Note: the PDK is modified. The flow below ran on IHP SG13G2 with a modified .lib file, in which the cells' delays, pin capacitances and power were randomly rescaled. The results are therefore not those of the original IHP SG13G2. The other PDK files (.lef, .gds, wire RC) are unchanged.

## config.mk

```make
export PLATFORM = ihp-sg13g2
export DESIGN_NAME = keypad_emulator
export DESIGN_NICKNAME = d
export VERILOG_FILES = /design/src/rtl/keypad_emulator.sv
export SDC_FILE = /design/constraint.sdc
export NUM_CORES = 1
export LEC_CHECK = 0
export ABC_AREA = 1
export BUFFER_PORTS_ARGS = -buffer_cell sg13g2_buf_2
export CAP_MARGIN = 20
export CORE_AREA = 35 35 103 106
export CTS_CLUSTER_DIAMETER = 100
export CTS_CLUSTER_SIZE = 4
export DETAILED_ROUTE_END_ITERATION = 10
export DIE_AREA = 0 0 138 141
export LIB_FILES = /design/modified/sg13g2_stdcell_typ_1p20V_25C.lib
export PLACE_DENSITY = 0.83
export SYNTH_ARGS = -nofsm -noshare
export SYNTH_HDL_FRONTEND = slang
export SYNTH_SLANG_ARGS = --single-unit
```

## constraint.sdc

```tcl
create_clock -name CLK -period 3.3 [get_ports CLK]
set_input_delay 0.825 -clock CLK [delete_from_list [all_inputs] [get_ports CLK]]
set_output_delay 0.825 -clock CLK [all_outputs]
set_load 0.1 [all_outputs]
```

## src/rtl/keypad_emulator.sv

```systemverilog
// 3x4 phone keypad emulator: accepts key codes over valid/ready, plays a press
// with contact bounce, and answers the peripheral's row scan on the column lines.
module keypad_emulator #(
  parameter logic [15:0] HOLD_CYCLES   = 16'd1000,
  parameter logic [15:0] BOUNCE_CYCLES = 16'd200,
  parameter logic [15:0] BOUNCE_PERIOD = 16'd10,
  parameter logic [15:0] GAP_CYCLES    = 16'd500
) (
  input  logic       CLK,
  input  logic       RST_N,
  input  logic       B,
  input  logic       G,
  input  logic       F,
  input  logic       D,
  output logic       C,
  output logic       A,
  output logic       E,
  input  logic [3:0] KEY_CODE,
  input  logic       KEY_VALID,
  output logic       KEY_READY,
  output logic       PRESSED,
  output logic       DONE,
  output logic       ERR
);

  typedef enum logic [2:0] {IDLE, BNC_IN, HOLD, BNC_OUT, GAP} state_t;

  state_t      state_q, state_d;
  logic [15:0] cnt_q, cnt_d;
  logic [15:0] tog_q, tog_d;
  logic        contact_q, contact_d;
  logic [1:0]  key_row_q, key_row_d;
  logic [1:0]  key_col_q, key_col_d;
  logic [2:0]  col_q, col_d;
  logic        done_q, done_d;
  logic        err_q, err_d;

  logic [3:0]  rows;
  logic [3:0]  dec;
  logic        code_ok;
  logic        bnc_last, hold_last, gap_last, tog_last;

  assign rows = {D, F, G, B};

  // {row, col} of each legal key code
  always_comb begin
    dec = 4'b0000;
    case (KEY_CODE)
      4'd0:  dec = 4'b1101;
      4'd1:  dec = 4'b0000;
      4'd2:  dec = 4'b0001;
      4'd3:  dec = 4'b0010;
      4'd4:  dec = 4'b0100;
      4'd5:  dec = 4'b0101;
      4'd6:  dec = 4'b0110;
      4'd7:  dec = 4'b1000;
      4'd8:  dec = 4'b1001;
      4'd9:  dec = 4'b1010;
      4'd10: dec = 4'b1100;
      4'd11: dec = 4'b1110;
      default: dec = 4'b0000;
    endcase
  end

  assign code_ok = (KEY_CODE <= 4'd11);

  // 17-bit compares so a zero-length phase ends after its first cycle without wrapping
  assign bnc_last  = ({1'b0, cnt_q} + 17'd1) >= {1'b0, BOUNCE_CYCLES};
  assign hold_last = ({1'b0, cnt_q} + 17'd1) >= {1'b0, HOLD_CYCLES};
  assign gap_last  = ({1'b0, cnt_q} + 17'd1) >= {1'b0, GAP_CYCLES};
  assign tog_last  = ({1'b0, tog_q} + 17'd1) >= {1'b0, BOUNCE_PERIOD};

  always_comb begin
    state_d   = state_q;
    cnt_d     = cnt_q + 16'd1;
    tog_d     = 16'd0;
    contact_d = contact_q;
    key_row_d = key_row_q;
    key_col_d = key_col_q;
    done_d    = 1'b0;
    err_d     = 1'b0;
    case (state_q)
      IDLE: begin
        cnt_d = 16'd0;
        if (KEY_VALID) begin
          if (code_ok) begin
            contact_d = 1'b1;
            key_row_d = dec[3:2];
            key_col_d = dec[1:0];
            state_d   = (BOUNCE_CYCLES == 16'd0) ? HOLD : BNC_IN;
          end else begin
            err_d = 1'b1;
          end
        end
      end
      BNC_IN, BNC_OUT: begin
        tog_d = tog_q + 16'd1;
        if (bnc_last) begin
          contact_d = (state_q == BNC_IN);
          state_d   = (state_q == BNC_IN) ? HOLD : GAP;
          cnt_d     = 16'd0;
          tog_d     = 16'd0;
        end else if (tog_last) begin
          contact_d = ~contact_q;
          tog_d     = 16'd0;
        end
      end
      HOLD: begin
        if (hold_last) begin
          contact_d = 1'b0;
          state_d   = (BOUNCE_CYCLES == 16'd0) ? GAP : BNC_OUT;
          cnt_d     = 16'd0;
        end
      end
      GAP: begin
        if (gap_last) begin
          state_d = IDLE;
          done_d  = 1'b1;
          cnt_d   = 16'd0;
        end
      end
      default: begin
        state_d   = IDLE;
        contact_d = 1'b0;
        cnt_d     = 16'd0;
      end
    endcase
    // columns follow the next contact state so they line up with PRESSED
    col_d = {3{contact_d & rows[key_row_d]}} & (3'b001 << key_col_d);
  end

  always_ff @(posedge CLK or negedge RST_N) begin
    if (!RST_N) begin
      state_q   <= IDLE;
      cnt_q     <= 16'd0;
      tog_q     <= 16'd0;
      contact_q <= 1'b0;
      key_row_q <= 2'd0;
      key_col_q <= 2'd0;
      col_q     <= 3'b000;
      done_q    <= 1'b0;
      err_q     <= 1'b0;
    end else begin
      state_q   <= state_d;
      cnt_q     <= cnt_d;
      tog_q     <= tog_d;
      contact_q <= contact_d;
      key_row_q <= key_row_d;
      key_col_q <= key_col_d;
      col_q     <= col_d;
      done_q    <= done_d;
      err_q     <= err_d;
    end
  end

  assign C         = col_q[0];
  assign A         = col_q[1];
  assign E         = col_q[2];
  assign PRESSED   = contact_q;
  assign DONE      = done_q;
  assign ERR       = err_q;
  assign KEY_READY = (state_q == IDLE);

endmodule

```

## ihp-sg13g2_excerpts/config.mk

```make
# Some lines of ihp-sg13g2/config.mk
# A value set with ?= is a default, which the design's own settings replace.
export DONT_USE_CELLS += \
sg13g2_lgcp_1 \
sg13g2_sighold \
sg13g2_slgcp_1 \
sg13g2_dfrbp_2
export CORE_MARGIN ?= 17.5
export PLACE_DENSITY ?= 0.65
export MIN_ROUTING_LAYER    ?= Metal2
export MAX_ROUTING_LAYER    ?= Metal5
```

## ihp-sg13g2_excerpts/tech.lef

```lef
# Some lines of ihp-sg13g2/lef/sg13g2_tech.lef
LAYER Metal1
  TYPE ROUTING ;
  DIRECTION HORIZONTAL ;
  PITCH 0.42 ;
  WIDTH 0.16 ;
END Metal1
LAYER Metal2
  TYPE ROUTING ;
  DIRECTION VERTICAL ;
  PITCH 0.48 ;
  WIDTH 0.20 ;
END Metal2
LAYER Metal3
  TYPE ROUTING ;
  DIRECTION HORIZONTAL ;
  PITCH 0.42 ;
  WIDTH 0.20 ;
END Metal3
LAYER Metal4
  TYPE ROUTING ;
  DIRECTION VERTICAL ;
  PITCH 0.48 ;
  WIDTH 0.20 ;
END Metal4
LAYER Metal5
  TYPE ROUTING ;
  DIRECTION HORIZONTAL ;
  PITCH 0.42 ;
  WIDTH 0.20 ;
END Metal5
# Some lines of ihp-sg13g2/lef/sg13g2_stdcell.lef
SITE CoreSite
  CLASS CORE ;
  SIZE 0.48 BY 3.78 ;
END CoreSite
```

## ihp-sg13g2_excerpts/setRC.tcl

```tcl
# Some lines of ihp-sg13g2/setRC.tcl
# kohm/um and pF/um, for estimates until the routed wires are extracted.
set_layer_rc -layer Metal2 -resistance 2.53519E-03 -capacitance 1.69121E-04
set_layer_rc -layer Metal3 -resistance 1.54329E-03 -capacitance 1.82832E-04
set_layer_rc -layer Metal4 -resistance 6.31424E-04 -capacitance 1.66454E-04
set_layer_rc -layer Metal5 -resistance 6.84051E-04 -capacitance 8.57431E-05
set_wire_rc -signal -resistance 2.07259E-03 -capacitance 1.73072E-04
set_wire_rc -clock -resistance 2.48603E-03 -capacitance 1.44812E-04
```

## ihp-sg13g2_excerpts/modified/cells.lib

```liberty
/* Modified .lib (not the original IHP SG13G2 values) */
/* An excerpt, not the whole library; the values are the modified ones that the flow read. Cells:
   for some kinds of gate, the type with the most instances after synthesis of the first run. Some
   cells of the worst setup path after layout of the first run are included. Delay tables are given
   for some arcs of that path, cut to the rows and columns near its slews and loads. The other
   tables are samples, cut to their first index points. Everything else is left out. */
/* /design/modified/sg13g2_stdcell_typ_1p20V_25C.lib (modified) */
library (sg13g2_stdcell_typ_1p20V_25C) {
  delay_model : table_lookup;
  capacitive_load_unit (1,pf);
  leakage_power_unit : "1pW";
  time_unit : "1ns";
  voltage_unit : "1V";
  nom_voltage : 1.2;
  power_lut_template (POWER_7x7ds1) {
    variable_1 : input_transition_time;
    variable_2 : total_output_net_capacitance;
  }
  lu_table_template (TIMING_DELAY_7x7ds1) {
    variable_1 : input_net_transition;
    variable_2 : total_output_net_capacitance;
  }
  power_lut_template (passive_POWER_7x1ds1) {
    variable_1 : input_transition_time;
  }
  cell (sg13g2_a21oi_1) {
    area : 9.072;
    cell_leakage_power : 82.4234;
    pin (Y) {
      direction : "output";
      function : "!((A1*A2)+B1)";
      max_capacitance : 0.3;
      timing () {
        related_pin : "A1";
        timing_sense : negative_unate;
        timing_type : combinational;
        cell_rise (TIMING_DELAY_7x7ds1) {
          index_1 ("0.0186, 0.0966");
          index_2 ("0.001, 0.0234");
          values ( \
            "0.0304916, 0.116157", \
            "0.0472211, 0.137255" \
          );
        }
      }
    }
    pin (A1) {
      direction : "input";
      capacitance : 0.00322489;
    }
    pin (A2) {
      direction : "input";
      capacitance : 0.00326295;
    }
    pin (B1) {
      direction : "input";
      capacitance : 0.00307977;
    }
  }
  cell (sg13g2_and2_1) {
    area : 9.072;
    cell_leakage_power : 121.097;
    pin (X) {
      direction : "output";
      function : "(A*B)";
      max_capacitance : 0.3;
      timing () {
        related_pin : "A";
        timing_sense : positive_unate;
        timing_type : combinational;
        cell_rise (TIMING_DELAY_7x7ds1) {
          index_1 ("0.0186, 0.0966, 0.174");
          index_2 ("0.001, 0.0234");
          values ( \
            "0.0656345, 0.133731", \
            "0.0975023, 0.166563", \
            "0.118415, 0.188293" \
          );
        }
      }
    }
    pin (A) {
      direction : "input";
      capacitance : 0.00251713;
    }
    pin (B) {
      direction : "input";
      capacitance : 0.00251076;
    }
  }
  cell (sg13g2_buf_2) {
    area : 9.072;
    pin (X) {
      direction : "output";
      function : "A";
      max_capacitance : 0.6;
      timing () {
        related_pin : "A";
        timing_sense : positive_unate;
        timing_type : combinational;
        cell_rise (TIMING_DELAY_7x7ds1) {
          index_1 ("0.0186, 0.0966");
          index_2 ("0.0468, 0.078, 0.1296, 0.216");
          values ( \
            "0.0946515, 0.127475, 0.181439, 0.271736", \
            "0.123542, 0.15633, 0.210256, 0.300379" \
          );
        }
      }
    }
    pin (A) {
      direction : "input";
      capacitance : 0.00277642;
    }
  }
  cell (sg13g2_buf_8) {
    area : 23.5872;
    cell_leakage_power : 685.763;
    pin (X) {
      direction : "output";
      function : "A";
      max_capacitance : 2.4;
    }
    pin (A) {
      direction : "input";
      capacitance : 0.00907973;
    }
  }
  cell (sg13g2_dfrbpq_1) {
    area : 48.9888;
    cell_leakage_power : 321.625;
    pin (Q) {
      direction : "output";
      function : "IQ";
      max_capacitance : 0.3;
      timing () {
        related_pin : "CLK";
        timing_sense : non_unate;
        timing_type : rising_edge;
        cell_fall (TIMING_DELAY_7x7ds1) {
          index_1 ("0.0186, 0.0966");
          index_2 ("0.001, 0.0234");
          values ( \
            "0.169714, 0.23003", \
            "0.211083, 0.271538" \
          );
        }
      }
    }
    pin (CLK) {
      direction : "input";
      capacitance : 0.0034898;
      internal_power () {
        rise_power (passive_POWER_7x1ds1) {
          index_1 ("0.0186, 0.0966");
          values ( \
            "0.0146922, 0.0141785" \
          );
        }
      }
    }
    pin (D) {
      direction : "input";
      capacitance : 0.00178872;
    }
    pin (RESET_B) {
      direction : "input";
      capacitance : 0.00640919;
    }
    ff (IQ,IQN) {
      clear : "RESET_B'";
      clocked_on : "CLK";
      next_state : "D";
    }
  }
  cell (sg13g2_inv_1) {
    area : 5.4432;
    cell_leakage_power : 45.9923;
    pin (Y) {
      direction : "output";
      function : "!(A)";
      max_capacitance : 0.3;
      timing () {
        related_pin : "A";
        timing_sense : negative_unate;
        timing_type : combinational;
        cell_rise (TIMING_DELAY_7x7ds1) {
          index_1 ("0.0186, 0.0966");
          index_2 ("0.001, 0.0234");
          values ( \
            "0.0146009, 0.0602768", \
            "0.0282817, 0.0904391" \
          );
        }
      }
      internal_power () {
        related_pin : "A";
        rise_power (POWER_7x7ds1) {
          index_1 ("0.0186, 0.0966, 0.174");
          index_2 ("0.001, 0.0234");
          values ( \
            "0.00173094, 0.00222588", \
            "0.00173043, 0.00195037", \
            "0.0019396, 0.00188687" \
          );
        }
      }
    }
    pin (A) {
      direction : "input";
      capacitance : 0.00295347;
    }
  }
  cell (sg13g2_nand2_1) {
    area : 7.2576;
    cell_leakage_power : 52.8096;
    pin (Y) {
      direction : "output";
      function : "!(A*B)";
      max_capacitance : 0.3;
      timing () {
        related_pin : "A";
        timing_sense : negative_unate;
        timing_type : combinational;
        cell_fall (TIMING_DELAY_7x7ds1) {
          index_1 ("0.0186, 0.0966, 0.174");
          index_2 ("0.001, 0.0234");
          values ( \
            "0.0244209, 0.100555", \
            "0.0428743, 0.134135", \
            "0.0532759, 0.16297" \
          );
        }
      }
      internal_power () {
        related_pin : "B";
        rise_power (POWER_7x7ds1) {
          index_1 ("0.0186, 0.0966");
          index_2 ("0.001, 0.0234, 0.039");
          values ( \
            "0.00214833, 0.00231082, 0.00228364", \
            "0.00198032, 0.00216089, 0.00216662" \
          );
        }
      }
    }
    pin (A) {
      direction : "input";
      capacitance : 0.0024819;
    }
    pin (B) {
      direction : "input";
      capacitance : 0.00256118;
    }
  }
  cell (sg13g2_nor2_1) {
    area : 7.2576;
    cell_leakage_power : 68.8265;
    pin (Y) {
      direction : "output";
      function : "!(A+B)";
      max_capacitance : 0.3;
      timing () {
        related_pin : "B";
        timing_sense : negative_unate;
        timing_type : combinational;
        cell_rise (TIMING_DELAY_7x7ds1) {
          index_1 ("0.0186, 0.0966, 0.174");
          index_2 ("0.001, 0.0234, 0.039");
          values ( \
            "0.0333171, 0.157811, 0.242498", \
            "0.0548192, 0.190997, 0.275778", \
            "0.0664337, 0.222262, 0.308253" \
          );
        }
      }
    }
    pin (A) {
      direction : "input";
      capacitance : 0.00349678;
    }
    pin (B) {
      direction : "input";
      capacitance : 0.00335692;
    }
  }
  cell (sg13g2_o21ai_1) {
    area : 9.072;
    cell_leakage_power : 67.1192;
    pin (Y) {
      direction : "output";
      function : "!((A1+A2)*B1)";
      max_capacitance : 0.3;
      timing () {
        related_pin : "A1";
        timing_sense : negative_unate;
        timing_type : combinational;
        cell_rise (TIMING_DELAY_7x7ds1) {
          index_1 ("0.0186, 0.0966");
          index_2 ("0.001, 0.0234, 0.039");
          values ( \
            "0.0474575, 0.158775, 0.234999", \
            "0.0676973, 0.181783, 0.258207" \
          );
        }
      }
    }
    pin (A1) {
      direction : "input";
      capacitance : 0.0028321;
    }
    pin (A2) {
      direction : "input";
      capacitance : 0.0028061;
    }
    pin (B1) {
      direction : "input";
      capacitance : 0.00269609;
    }
  }
  cell (sg13g2_or2_1) {
    area : 9.072;
    cell_leakage_power : 103.406;
    pin (X) {
      direction : "output";
      function : "(A+B)";
      max_capacitance : 0.3;
      timing () {
        related_pin : "A";
        timing_sense : positive_unate;
        timing_type : combinational;
        cell_rise (TIMING_DELAY_7x7ds1) {
          index_1 ("0.0186, 0.0966");
          index_2 ("0.001, 0.0234, 0.039");
          values ( \
            "0.0445297, 0.0966494, 0.130961", \
            "0.073889, 0.126422, 0.160776" \
          );
        }
      }
    }
    pin (A) {
      direction : "input";
      capacitance : 0.00249344;
    }
    pin (B) {
      direction : "input";
      capacitance : 0.00232009;
    }
  }
  cell (sg13g2_xnor2_1) {
    area : 14.5152;
    cell_leakage_power : 126.599;
    pin (Y) {
      direction : "output";
      function : "!(A^B)";
      max_capacitance : 0.3;
      timing () {
        related_pin : "A";
        timing_sense : non_unate;
        timing_type : combinational;
        cell_rise (TIMING_DELAY_7x7ds1) {
          index_1 ("0.0186, 0.0966, 0.174");
          index_2 ("0.001, 0.0234");
          values ( \
            "0.0386212, 0.132355", \
            "0.0581758, 0.155194", \
            "0.0703235, 0.174921" \
          );
        }
      }
    }
    pin (A) {
      direction : "input";
      capacitance : 0.00584666;
    }
    pin (B) {
      direction : "input";
      capacitance : 0.00529184;
    }
  }
}
```

(results with the modified .lib)
==> After elaboration in Yosys (flattened, before gate mapping) <==
Memories as Yosys holds them, arrays and structs flattened.
Index checks and enable logic that the tools add are counted.
{ "totals": {"n_memories": 1, "input_bits": 11, "latchBits": 0, "register_bits": 45, "output_inout_bits": 7, "ram_bits": 0, "mem_bits_ro": 64} }
{ "memory_table": {"columns": ["name", "words", "width", "read_ports", "rd_clocked_by_memory_dff", "wr", "line", "text"], "rows": [
  ["(no name shown)", 16, 4, 1, 0, 0, "48", "case (KEY_CODE)"]
]} }
{ "op_classes": {"mux": 33, "mul": 0, "n_eq_ne": 9, "addsub": 4, "n_shift": 1, "order_cmp": 6, "div_mod_pow": 0, "bitwise": 3, "n_reduce_logical": 3} }
{ "ops": {"columns": ["cell", "n"], "rows": [
  ["two-way mux 16 bit", 6],
  ["one-hot mux 16 bit (3 select lines)", 1],
  ["adder 16 x 1 -> 17 bit, second input constant", 2],
  ["adder 16 x 1 -> 16 bit, second input constant", 2],
  ["two-way mux 3 bit", 6],
  [">= comparator 17 x 10 -> 1 bit, second input constant", 1],
  [">= comparator 17 x 4 -> 1 bit, second input constant", 1],
  [">= comparator 17 x 8 -> 1 bit, second input constant", 1],
  [">= comparator 17 x 9 -> 1 bit, second input constant", 1],
  ["two-way mux 2 bit", 6],
  ["one-hot mux 3 bit (4 select lines)", 1],
  ["two-way mux 1 bit", 11],
  ["inequality test 2 bit, second input constant", 4],
  ["equality test 3 x 2 -> 1 bit, second input constant", 2],
  ["AND reduction 5 bit", 1],
  ["less-or-equal comparator 4 bit, second input constant", 1],
  ["one-hot mux 1 bit (4 select lines)", 1],
  ["bitwise AND 3 bit", 1],
  ["equality test 3 x 1 -> 1 bit, second input constant", 1],
  ["equality test 3 bit, second input constant", 1],
  ["zero test 3 bit", 1],
  ["< comparator 2 x 3 -> 1 bit, second input constant", 1],
  ["<< shifter 1 x 2 -> 3 bit, first input constant", 1],
  ["binary-select mux 1 bit (select 2 bit)", 1],
  ["other kinds (4)", 4]
]} }

==> Depth between registers and ports, before layout <==
Gate-level depths: netlist of the first run.
{ "depth": {"word_depth": 8, "depth_mapped": 15, "mapped_depth_nobuf": 14} }

==> Worst setup path after synthesis of the first run <==
OpenSTA, ideal clock, no wires.
{ "synth_timing": {"kind": "input to register", "from": "input port KEY_CODE[2]", "to": "register col_q[0]", "cell_stages": 13, "setup_time_ns": 0.125, "setup_slack_ns": 1.765, "arrival_time_ns": 1.409, "path_cell_list": "inv_1 > o21ai_1 > nor2_1 > inv_1 > a21oi_1 > nand2_1 > nand2_1 > nand2_1 > o21ai_1 > a22oi_1 > a21oi_2 > nand3_1 > inv_1"} }
{ "synth_between": {"elab_chain_len": 8} }
{ "synth_lines": {"columns": ["element", "line", "text"], "rows": [
  ["start, declared", "18", "input logic [3:0] KEY_CODE,"],
  ["memory read (16 x 4 bit) or less-or-equal comparator 4 bit (tied branches)", null, null],
  ["two-way mux 2 bit (*)", "86", "if (code_ok) begin"],
  ["two-way mux 2 bit (*)", "85", "if (KEY_VALID) begin"],
  ["two-way mux 2 bit (*)", "82", "case (state_q)"],
  ["net key_row_d[0]", "32", "logic [1:0] key_row_q, key_row_d;"],
  ["binary-select mux 1 bit (select 2 bit) (*)", "129", "col_d = {3{contact_d & rows[key_row_d]}} & (3'b001 << key_col_d);"],
  ["two-way mux 1 bit (implied by the code) (*)", "129", null],
  ["bitwise AND 1 bit (*)", "129", null],
  ["bitwise AND 3 bit (*)", "129", null],
  ["net col_d[0]", "34", "logic [2:0] col_q, col_d;"],
  ["end signal, assigned", "150", "col_q <= col_d;"],
  ["end, declared", "34", null]
]} }
Mark *: on every way through the listed nets, which the timed path passes. The rest lies on a longest branch. The select of a mux whose other input is x is not followed.
A chain may end at the register's enable or synchronous reset.

==> Worst setup path after layout of the first run <==
{ "layout_timing": {"from": "register state_q[0]", "to": "output port KEY_READY"} }
{ "layout_between": {"elab_chain_len": 1} }
{ "layout_lines": {"columns": ["element", "line", "text"], "rows": [
  ["start, declared", "28", "state_t state_q, state_d;"],
  ["start signal, assigned", "144", "state_q <= state_d;"],
  ["zero test 3 bit", "162", "assign KEY_READY = (state_q == IDLE);"],
  ["end, declared", "20", "output logic KEY_READY,"]
]} }
Every way passes these cells.

==> Cells and area after synthesis of the first run, for the excerpt's cell types <==
{ "synth_cell_usage": {"columns": ["lib_cell", "n", "total_area_um2"], "rows": [
  ["inv_1", 40, 217.7],
  ["dfrbpq_1", 27, 1322.7],
  ["nand2_1", 26, 188.7],
  ["nor2_1", 15, 108.9],
  ["a21oi_1", 11, 99.8],
  ["o21ai_1", 10, 90.7],
  ["xnor2_1", 6, 87.1],
  ["or2_1", 2, 18.1],
  ["buf_8", 1, 23.6],
  ["and2_1", 1, 9.1],
  ["other types (13)", 39, 429.9],
  ["all cells", 178, 2596.3]
]} }

==> Worst setup path after layout of the first run, arc by arc <==
With extracted wires. A load is pins plus wire; the timer also models wire resistance, so a delay can differ from the table's value at that load.
{ "layout_path_start": {"kind": "register to output", "launch_clk_at_ns": 0.1522} }
{ "layout_path_arcs": {"columns": ["lib_cell", "pins", "edges", "input_wire_delay_ns", "in_slew_ns", "load_pF", "arc_delay_ns", "out_arrival_ns"], "rows": [
  ["dfrbpq_1", "CLK -> Q", "rise -> fall", 0.0000, 0.0628, 0.0142, 0.2286, 0.3808],
  ["nor2_1", "B -> Y", "fall -> rise", 0.0002, 0.0568, 0.0106, 0.0995, 0.4804],
  ["nand2_1", "A -> Y", "rise -> fall", 0.0001, 0.1000, 0.0103, 0.0813, 0.5619],
  ["inv_1", "A -> Y", "fall -> rise", 0.0001, 0.0647, 0.0132, 0.0527, 0.6147],
  ["buf_2", "A -> X", "rise -> rise", 0.0002, 0.0479, 0.1042, 0.1642, 0.7790]
]} }
{ "layout_path_end": {"arrival_time_ns": 0.7811, "required_time_ns": 2.4750, "setup_slack_ns": 1.6939} }

(results with the modified .lib)
==> flow_metrics.py, run 1 <==
metrics = {
    "floorplanning": {
        "start_util_pct": 56.4,
        "rows": 18,
        "core_sq_um": 4600,
        "io_pins": 18,
        "die_h_microns": 141,
        "die-area_sq_um": 19500,
        "die_w_microns": 138,
        "taps": 0,
    },
    "logic_synthesis": {
        "synth_top_flop_cell": "dfrbpq_1",
        "synth_most_common_cell": "inv_1",
        "syn_avg_cell_area_sq_um": 14.6,
        "seq_area_frac_synth_pct": 50.9,
        "netlist.area_leader.share_pct": 50.9,
        "syn_area_sq_um": 2600,
        "synth_nets": 189,
        "synth.area.top_cells": "dfrbpq_1, inv_1, nand2_1, nor2_1, a21oi_1",
        "ys_ff_latch": 27,
        "synthCells": 178,
        "yosys-top-cells-count": "inv_1, dfrbpq_1, nand2_1",
        "yosys_warnings": 1,
        "synth.distinct_cells": 23,
        "yosysTopAreaCell": "dfrbpq_1",
    },
    "clock_tree": {
        "cts_resized": 0,
        "cts_buffers": 5,
        "ctsHoldBuffers": 0,
        "path_clk_slew_ns": 0.06,
        "cts_setup_buffers": 0,
        "clk_latency_ns": 0.15,
        "cts.htree.levels": 2,
        "cts_root_buffer": "buf_2",
        "cts_buffer_depth": 2,
        "tritoncts": "built",
        "clock-sinks": 27,
    },
    "final_layout": {
        "multiInputGateArea_sq_um": 1010,
        "layout-area-overhead-vs-synth_pct": 8.74,
        "diodes": 0,
        "layout.nets": 217,
        "stdcell_count": 205,
        "final_core_util_pct": 61.3,
        "fillCellCount": 241,
        "seqCellArea_sq_um": 1320,
        "drive_gt1_share_pct": 19.5,
        "fin_area_sq_um": 2820,
    },
    "detailed_routing": {
        "metal2Wirelength_microns": 2300,
        "drcViolationCount": 0,
        "wl_per_cell_microns": 21.5,
        "drtAntennaViolNets": 0,
        "drt_iter0_drc": 54,
        "route.metal3.wl_microns": 1860,
        "vias_per_cell": 5.82,
        "firstDrtPassIters": 4,
        "detailroute.via_count": 1194,
        "top_layer_used": "Metal4",
        "dr_wl_metal4_microns": 236,
        "drt_wl_total_microns": 4400,
    },
    "timing": {
        "drv_slew": 0,
        "rsz0062_at_grt": "no",
        "maxSlewHeadroom_pct": 92.0,
        "finClkSkew_ns": 0.00445,
        "worst_slew_pin_slew_ns": 0.201,
        "fmax_ghz": 0.623,
        "drv_fanout": 0,
        "fin_crit_sh_pct": 48.7,
        "hold_viol": 0,
        "period_minus_slack_ns": 1.61,
        "setup_viol": 0,
        "timing.setup.tns_ns": 0,
    },
    "power_and_ir_drop": {
        "p_sw_share_pct": 28.8,
        "irDropWorstVdd_mv": 3.41,
        "power.density_nw_per_um2": 450,
        "p_leak_nw": 82.0,
        "p_sw_mw": 0.366,
        "power_frac_seq_pct": 62.4,
        "comb_power_share_pct": 29.0,
        "clkPwrFrac_pct": 8.5,
        "total_power_mw": 1.27,
        "intPower_mw": 0.904,
    },
    "global_route": {
        "grt_use_total_pct": 3.18,
        "grt_pass1_vias": 1185,
        "antenna_found_initial": 0,
        "grt_pass1_wl_microns": 7060,
        "gr-total-overflow": 0,
        "grt_max_degree": 9,
    },
    "critical_path": {
        "critical_path_class": "reg2out",
        "critPathLaunchType": "flip-flop",
        "end_kind": "primary output",
        "critical_path_peak_fanout": 3,
        "cp.arrival_ns": 0.78,
        "required_ns": 2.47,
    },
    "flow_run": {
        "drv_cap": 0,
    },
    "hold_path": {
        "min_path_type": "reg2reg",
    },
    "status": {
        "status": "complete, no violations",
    },
    "placement": {
        "dp_hpwl_microns": 3680,
        "dpl_cell_area_sq_um": 2760,
        "numPlacedInstances": 199,
        "gp_congestion": 0.520,
        "numPortBuffers": 17,
    },
}
logic make-up (layout without fill, tap and decap cells):
logic type,count (synthesis),in the layout,synth area share (%)
AOI/OAI and AO/OA,27,27,10.3
DFF,27,27,50.9
buffers and inverters,44,71,10.1
and+or+nand+nor,72,72,24.2
xor gates and xnor gates,8,8,4.47
placed cells by master, fill, tap and decap left out:
master,Yosys,routed
xor2_1,2,2
nand3_1,9,9
a21oi_1,11,11
nor2_1,15,15
o21ai_1,10,10
nor2_2,1,1
buf_2,0,22
xnor2_1,6,6
nand2_2,6,6
nand2_1,26,26
nor3_1,1,1
buf_4,0,1
and2_1,1,1
nand2b_1,2,2
a22oi_1,3,3
nand3b_1,1,1
buf_1,0,5
inv_1,40,40
nand4_1,2,2
a21oi_2,3,3
or2_1,2,2
nor2b_1,2,2
nor3_2,4,4
inv_2,3,3
dfrbpq_1,27,27
metal layers:
metal / global-route usage (%) / vias to the layer above
Metal1: - / 625
Metal2: 7.92 / 530
Metal3: 5.04 / 39
Metal4: 0.115 / 0
Metal5: 0 / -
final timing paths:
path	cells after the start	from	slack, ns	endpoint
setup / recovery	4	state_q[0]$_DFFE_PN0P_	1.69	KEY_READY
hold / removal	1	tog_q[0]$_DFF_PN0_	0.31	tog_q[0]$_DFF_PN0_
setup reg to reg	14	cnt_q[0]$_DFF_PN0_	1.97	cnt_q[5]$_DFF_PN0_
hold reg to reg	1	tog_q[0]$_DFF_PN0_	0.31	tog_q[0]$_DFF_PN0_
max in group asynchronous	3	RST_N	2.04	tog_q[1]$_DFF_PN0_
min in group asynchronous	2	RST_N	1.03	ERR$_DFF_PN0_
registers in the layout (all words and copies together), names as in the netlist, 2 cells and up:
name,count
col_q,3
state_q,3
cnt_q,10
tog_q,4
key_row_q,2
key_col_q,2
worst max-delay path, cell delays in order (launching register included):
cell      delay [ns]
dfrbpq_1        0.23
nor2_1          0.10
nand2_1         0.08
inv_1           0.05
buf_2           0.16
final cells by class:
cell class                 instances  share of cell area [%]
clock buffer                       6                    2.12
inverter                          43                    8.48
multi-input combinational        107                    35.8
sequential                        27                    46.9
timing repair buffer              22                    6.75
power by group through the flow:
stage | clock (mW) | combinational, mW | sequential, mW
2_1_floorplan | 0 | 0.251 | 0.850
3_5_place_dp | 0 | 0.368 | 0.804
5_1_grt | 0.121 | 0.410 | 0.798
4_1_cts | 0.112 | 0.370 | 0.793
3_3_place_gp | 0 | 0.353 | 0.801
6_report | 0.108 | 0.369 | 0.793
through the flow:
step	hold slack [ns]	worst slack, ns
floorplan	0.270	1.77
global placement	0.281	1.66
detailed placement	0.288	1.58
CTS	0.309	1.70
global route	0.324	1.60
finish	0.310	1.69
Note: power is estimated with default switching activity, not from simulation.
==> run 2, diff against run 1 <==
--- a/config.mk
+++ b/config.mk
@@ -8,13 +8,13 @@
 export ABC_AREA = 1
 export BUFFER_PORTS_ARGS = -buffer_cell sg13g2_buf_2
 export CAP_MARGIN = 20
-export CORE_AREA = 35 35 103 106
+export CORE_AREA = 35 35 109 112
 export CTS_CLUSTER_DIAMETER = 100
 export CTS_CLUSTER_SIZE = 4
 export DETAILED_ROUTE_END_ITERATION = 10
-export DIE_AREA = 0 0 138 141
+export DIE_AREA = 0 0 144 147
 export LIB_FILES = /design/modified/sg13g2_stdcell_typ_1p20V_25C.lib
-export PLACE_DENSITY = 0.83
+export PLACE_DENSITY = 0.75
 export SYNTH_ARGS = -nofsm -noshare
 export SYNTH_HDL_FRONTEND = slang
 export SYNTH_SLANG_ARGS = --single-unit
==> constraint.sdc (replaced) <==
create_clock -name CLK -period 1.4 [get_ports CLK]
set_input_delay 0.35 -clock CLK [delete_from_list [all_inputs] [get_ports CLK]]
set_output_delay 0.35 -clock CLK [all_outputs]
set_load 0.1 [all_outputs]
(results with the modified .lib)
==> run 2 against run 1 <==
Net effect: sequential cell count is the same; clock power grew to 2.8 times the previous value; via count decreased by 4.5%; final area up 1.0%; critical path depth rose by 10; die area increased by 8.8%; hold slack got worse by 0.011 ns; critical endpoint is now cnt_q[1]$_DFF_PN0_; largest cell class unchanged.
==> flow_metrics.py, run 2 (synthesis gave the netlist of run 1 again) <==
metrics = {
    "clock_tree": {
        "cts_resized": 0,
        "path_clk_slew_ns": 0.04,
        "cts.htree.levels": 2,
        "ctsHoldBuffers": 0,
        "cts_root_buffer": "buf_4",
        "cts_buffer_depth": 2,
        "tritoncts": "built",
        "cts_setup_buffers": 0,
        "clock-sinks": 27,
        "clk_latency_ns": 0.15,
        "cts_buffers": 5,
    },
    "placement": {
        "numPortBuffers": 17,
        "gp_congestion": 0.507,
        "numPlacedInstances": 199,
        "pre_cts_ws_ns": 0.127,
        "dpl_cell_area_sq_um": 2770,
        "dp_hpwl_microns": 3460,
    },
    "critical_path": {
        "cp.arrival_ns": 1.29,
        "critical_path_peak_fanout": 8,
        "critical_path_class": "reg2reg",
        "critPathLaunchType": "flip-flop",
        "crit_path_cell_trace": "nand2_2, inv_2, nand4_1, inv_1, nand2_2, inv_2, nand2_2, xnor2_1, a21oi_2, a21oi_2, nand2_1, inv_2, buf_2, nor3_2",
        "critPathMaxStageDelay_ns": 0.24,
        "cpMaxStageDelayCell": "dfrbpq_1",
        "end_kind": "flip-flop",
        "required_ns": 1.41,
    },
    "final_layout": {
        "layout.nets": 217,
        "fillCellCount": 308,
        "fin_area_sq_um": 2850,
        "top_regs": "cnt_q: 10 flops, tog_q: 4 flops",
        "stdcell_count": 205,
        "drive_gt1_share_pct": 20.0,
        "multiInputGateArea_sq_um": 1010,
        "largest_reg_flops": 10,
        "top_register": "cnt_q",
        "seqCellArea_sq_um": 1320,
        "final_core_util_pct": 53.7,
        "layout-area-overhead-vs-synth_pct": 9.85,
        "final_common_cell": "inv_1",
        "diodes": 0,
        "mostFrequentLayoutCells": "inv_1, dfrbpq_1, nand2_1, buf_2, nor2_1",
    },
    "global_route": {
        "grt_use_total_pct": 2.78,
        "grt_max_degree": 9,
        "antenna_found_initial": 0,
        "grt_pass1_wl_microns": 6780,
        "gr-total-overflow": 0,
        "grt_pass1_vias": 1158,
    },
    "timing": {
        "whs_ns": 0.299,
        "drv_fanout": 0,
        "hold_viol": 0,
        "timing.setup.tns_ns": 0,
        "worst_slew_pin_slew_ns": 0.190,
        "drv_slew": 0,
        "fin_ws_ns": 0.121,
        "rsz0062_at_grt": "no",
        "period_minus_slack_ns": 1.28,
        "fmax_ghz": 0.782,
        "finClkSkew_ns": 0.00150,
        "maxSlewHeadroom_pct": 92.4,
        "setup_viol": 0,
        "fin_crit_sh_pct": 91.4,
    },
    "floorplanning": {
        "die_w_microns": 144,
        "taps": 0,
        "die-area_sq_um": 21200,
        "die_h_microns": 147,
        "io_pins": 18,
        "rows": 19,
        "core_sq_um": 5310,
        "start_util_pct": 48.9,
    },
    "power_and_ir_drop": {
        "irDropWorstVdd_mv": 10.9,
        "p_leak_nw": 108,
        "total_power_mw": 3.06,
        "power.density_nw_per_um2": 1070,
    },
    "flow_run": {
        "drv_cap": 0,
    },
    "detailed_routing": {
        "route.metal3.wl_microns": 1910,
        "drt_wl_total_microns": 4150,
        "wl_per_cell_microns": 20.2,
        "drcViolationCount": 0,
        "firstDrtPassIters": 4,
        "drtAntennaViolNets": 0,
        "metal2Wirelength_microns": 2210,
        "detailroute.via_count": 1140,
        "drt_iter0_drc": 12,
        "dr_wl_metal4_microns": 37,
        "vias_per_cell": 5.56,
    },
    "hold_path": {
        "min_path_type": "reg2reg",
    },
    "status": {
        "status": "complete, no violations",
    },
}
==> run 2: changes by cell type in the layout (fill, tap and decap cells not counted) <==
| cell | delta |
|---|---|
| buf_1 | -1 |
| buf_2 | -4 |
| buf_4 | +5 |
==> run 2: where the power goes <==
part | switching (mW) | total, mW | internal [mW]
Combinational | 0.613 | 0.879 | 0.266
Sequential | 0.0769 | 1.88 | 1.80
Clock | 0.174 | 0.305 | 0.131
==> run 2: worst paths after layout <==
check	from	endpoint	slack, ns	cells after the start
max reg2reg	cnt_q[0]$_DFF_PN0_	cnt_q[1]$_DFF_PN0_	0.12	14
max in group asynchronous	RST_N	cnt_q[5]$_DFF_PN0_	0.74	2
min reg2reg	tog_q[0]$_DFF_PN0_	tog_q[0]$_DFF_PN0_	0.30	1
min in group asynchronous	RST_N	key_col_q[1]$_DFF_PN0_	0.41	1
max	cnt_q[0]$_DFF_PN0_	cnt_q[1]$_DFF_PN0_	0.12	14
min	tog_q[0]$_DFF_PN0_	tog_q[0]$_DFF_PN0_	0.30	1
==> run 2: area by class of cell <==
class / instances / area share [%]
timing repair buffer: 22 / 6.74
multi-input combinational: 107 / 35.4
sequential: 27 / 46.4
inverter: 43 / 8.40
clock buffer: 6 / 3.05
==> run 2: critical path, delay by kind of cell, from the launching register on <==
family                 cells  cell delay [ns]
buffers and inverters      5             0.24
AND/OR/NAND/NOR            6             0.44
XOR/XNOR                   1             0.09
flip-flops                 1             0.24
AO/OA/AOI/OAI              2             0.11
==> run 2: metal layers <==
metal / share of wire (%) / global-route usage (%)
Metal5: 0 / 0
Metal2: 53 / 6.59
Metal3: 46 / 4.73
Metal4: 0.89 / 0
==> run 3, diff against run 2 <==
--- a/config.mk
+++ b/config.mk
@@ -8,13 +8,14 @@
 export ABC_AREA = 1
 export BUFFER_PORTS_ARGS = -buffer_cell sg13g2_buf_2
 export CAP_MARGIN = 20
-export CORE_AREA = 35 35 109 112
+export CORE_AREA = 35 35 117 104
+export CTS_BUF_LIST = sg13g2_buf_4 sg13g2_buf_8
 export CTS_CLUSTER_DIAMETER = 100
 export CTS_CLUSTER_SIZE = 4
 export DETAILED_ROUTE_END_ITERATION = 10
-export DIE_AREA = 0 0 144 147
+export DIE_AREA = 0 0 152 139
 export LIB_FILES = /design/modified/sg13g2_stdcell_typ_1p20V_25C.lib
-export PLACE_DENSITY = 0.75
+export PLACE_DENSITY = 0.76
 export SYNTH_ARGS = -nofsm -noshare
 export SYNTH_HDL_FRONTEND = slang
 export SYNTH_SLANG_ARGS = --single-unit
(results with the modified .lib)
==> run 3 against run 2 <==
Net effect: sequential share of layout area stayed put; via count is 3.3% lower; sequential cell count stayed put; count of clock-buffer cells in the layout stayed put; non-clock buffer count stayed put; power is 0.73% lower; highest routed layer unchanged.
==> flow_metrics.py, run 3 (synthesis gave the netlist of run 1 again) <==
metrics = {
    "clock_tree": {
        "path_clk_slew_ns": 0.04,
        "cts_resized": 0,
        "cts_root_buffer": "buf_4",
        "clock-sinks": 27,
        "cts_buffers": 5,
        "tritoncts": "built",
        "ctsHoldBuffers": 0,
        "cts.htree.levels": 2,
        "cts_buffer_depth": 2,
        "clk_latency_ns": 0.14,
        "cts_setup_buffers": 0,
    },
    "global_route": {
        "grt_pass1_wl_microns": 6360,
        "metal3_usage_pct": 4.31,
        "grt_use_total_pct": 2.65,
        "metal4_usage_pct": 0,
        "grt_use_metal2_pct": 6.51,
        "antenna_found_initial": 0,
        "grt_pass1_vias": 1125,
        "gr-total-overflow": 0,
        "top_usage_layer": "Metal2",
        "grt_max_degree": 9,
    },
    "placement": {
        "pre_cts_ws_ns": 0.117,
        "numPlacedInstances": 199,
        "gp_congestion": 0.471,
        "dp_hpwl_microns": 3310,
        "numPortBuffers": 17,
    },
    "critical_path": {
        "critical_path_peak_fanout": 8,
        "reg2reg_depth": 14,
        "rrSetupSlack_ns": 0.14,
        "critical_path_class": "reg2reg",
        "reg2reg_from": "cnt_q[0]$_DFF_PN0_",
        "end_kind": "flip-flop",
        "r2r_end": "cnt_q[5]$_DFF_PN0_",
        "critPathLaunchType": "flip-flop",
        "required_ns": 1.42,
        "cp.arrival_ns": 1.28,
    },
    "hold_path": {
        "hp-start": "tog_q[0]$_DFF_PN0_",
        "min_path_type": "reg2reg",
        "hold_end": "tog_q[0]$_DFF_PN0_",
        "whs_path_depth": 1,
    },
    "timing": {
        "drv_fanout": 0,
        "rsz0062_at_grt": "no",
        "hold_viol": 0,
        "fmax_ghz": 0.793,
        "maxSlewHeadroom_pct": 92.1,
        "fin_crit_sh_pct": 90.1,
        "finClkSkew_ns": 0.00116,
        "timing.setup.tns_ns": 0,
        "setup_viol": 0,
        "fin_ws_ns": 0.139,
        "period_minus_slack_ns": 1.26,
        "drv_slew": 0,
        "worst_slew_pin_slew_ns": 0.198,
    },
    "floorplanning": {
        "die_w_microns": 152,
        "core_sq_um": 5240,
        "io_pins": 18,
        "die-area_sq_um": 21100,
        "rows": 17,
        "die_h_microns": 139,
        "taps": 0,
        "start_util_pct": 49.5,
    },
    "power_and_ir_drop": {
        "irDropWorstVdd_mv": 13.1,
        "intPower_mw": 2.20,
        "p_sw_mw": 0.842,
        "power.density_nw_per_um2": 1070,
        "p_leak_nw": 106,
        "clkPwrFrac_pct": 10.0,
        "comb_power_share_pct": 28.3,
        "p_sw_share_pct": 27.7,
        "power_frac_seq_pct": 61.7,
    },
    "final_layout": {
        "mostFrequentLayoutCells": "inv_1, dfrbpq_1, nand2_1, buf_2, nor2_1",
        "layout-area-overhead-vs-synth_pct": 9.85,
        "top_register": "cnt_q",
        "top_regs": "cnt_q: 10 flops, tog_q: 4 flops",
        "final_common_cell": "inv_1",
        "stdcell_count": 205,
        "layout.nets": 217,
        "diodes": 0,
        "drive_gt1_share_pct": 20.0,
        "largest_reg_flops": 10,
    },
    "status": {
        "status": "complete, no violations",
    },
    "detailed_routing": {
        "firstDrtPassIters": 4,
        "route.metal3.wl_microns": 1740,
        "vias_per_cell": 5.38,
        "metal2Wirelength_microns": 2170,
        "dr_wl_metal4_microns": 44,
        "drt_iter0_drc": 19,
        "detailroute.via_count": 1102,
        "drtAntennaViolNets": 0,
        "drt_wl_total_microns": 3960,
        "wl_per_cell_microns": 19.3,
        "drcViolationCount": 0,
    },
    "flow_run": {
        "drv_cap": 0,
    },
}
## run 3: cell counts in the layout (fill, tap and decap cells not counted)
Identical to the previous run, type by type.
## run 3: cell type report
cell class / count / area (sq um)
timing repair buffer: 22 / 192
inverter: 43 / 240
multi-input combinational: 107 / 1010
fill: 304 / 2390
clock buffer: 6 / 87.1
sequential: 27 / 1320
## run 3: worst max-delay path by stage
stage                           startpoint  cells past startpoint  slack, ns                 end
global route            cnt_q[0]$_DFF_PN0_                     14      0.005  cnt_q[6]$_DFF_PN0_
floorplan           state_q[2]$_DFFE_PN0P_                     11       0.29  col_q[0]$_DFF_PN0_
global placement               KEY_CODE[2]                     14       0.15  col_q[1]$_DFF_PN0_
detailed placement             KEY_CODE[2]                     14       0.12  col_q[2]$_DFF_PN0_
CTS                     cnt_q[0]$_DFF_PN0_                     14       0.13  cnt_q[6]$_DFF_PN0_
finish                  cnt_q[0]$_DFF_PN0_                     14       0.14  cnt_q[5]$_DFF_PN0_
## run 3: power groups by stage
stage	registers (mW)	clock network, mW	logic [mW]
finish	1.87	0.304	0.859
CTS	1.88	0.313	0.870
global placement	1.89	0	0.853
detailed placement	1.89	0	0.866
floorplan	2.00	0	0.591
global route	1.89	0.335	0.949
## run 3: metrics by stage
| stage | total power [mW] | instance area (sq um) | hold slack [ns] | util (%) |
|---|---|---|---|---|
| floorplan | 2.59 | 2600 | 0.270 | - |
| detailed placement | 2.76 | 2770 | 0.288 | 52.7 |
| global placement | 2.74 | 2770 | 0.288 | 52.7 |
| global route | 3.18 | 2850 | 0.319 | 54.4 |
| CTS | 3.06 | 2850 | 0.303 | 54.4 |
| finish | 3.04 | 2850 | 0.301 | 54.4 |
## run 3: worst max-delay path, stage by stage, from the launching register on
cell and delay (ns):
dfrbpq_1 0.24, nand2_2 0.07, inv_2 0.03, nand4_1 0.15
inv_1 0.07, nand2_2 0.06, inv_2 0.03, nand2_2 0.06
xnor2_1 0.10, a21oi_2 0.07, a21oi_2 0.05, nand2_1 0.05
inv_2 0.03, buf_2 0.10, nor2_1 0.05
## run 3: layer usage
layer / up-vias / share of wire [%]
Metal5: - / 0
Metal4: 0 / 1.1
Metal3: 14 / 44
Metal2: 462 / 55
Metal1: 626 / -
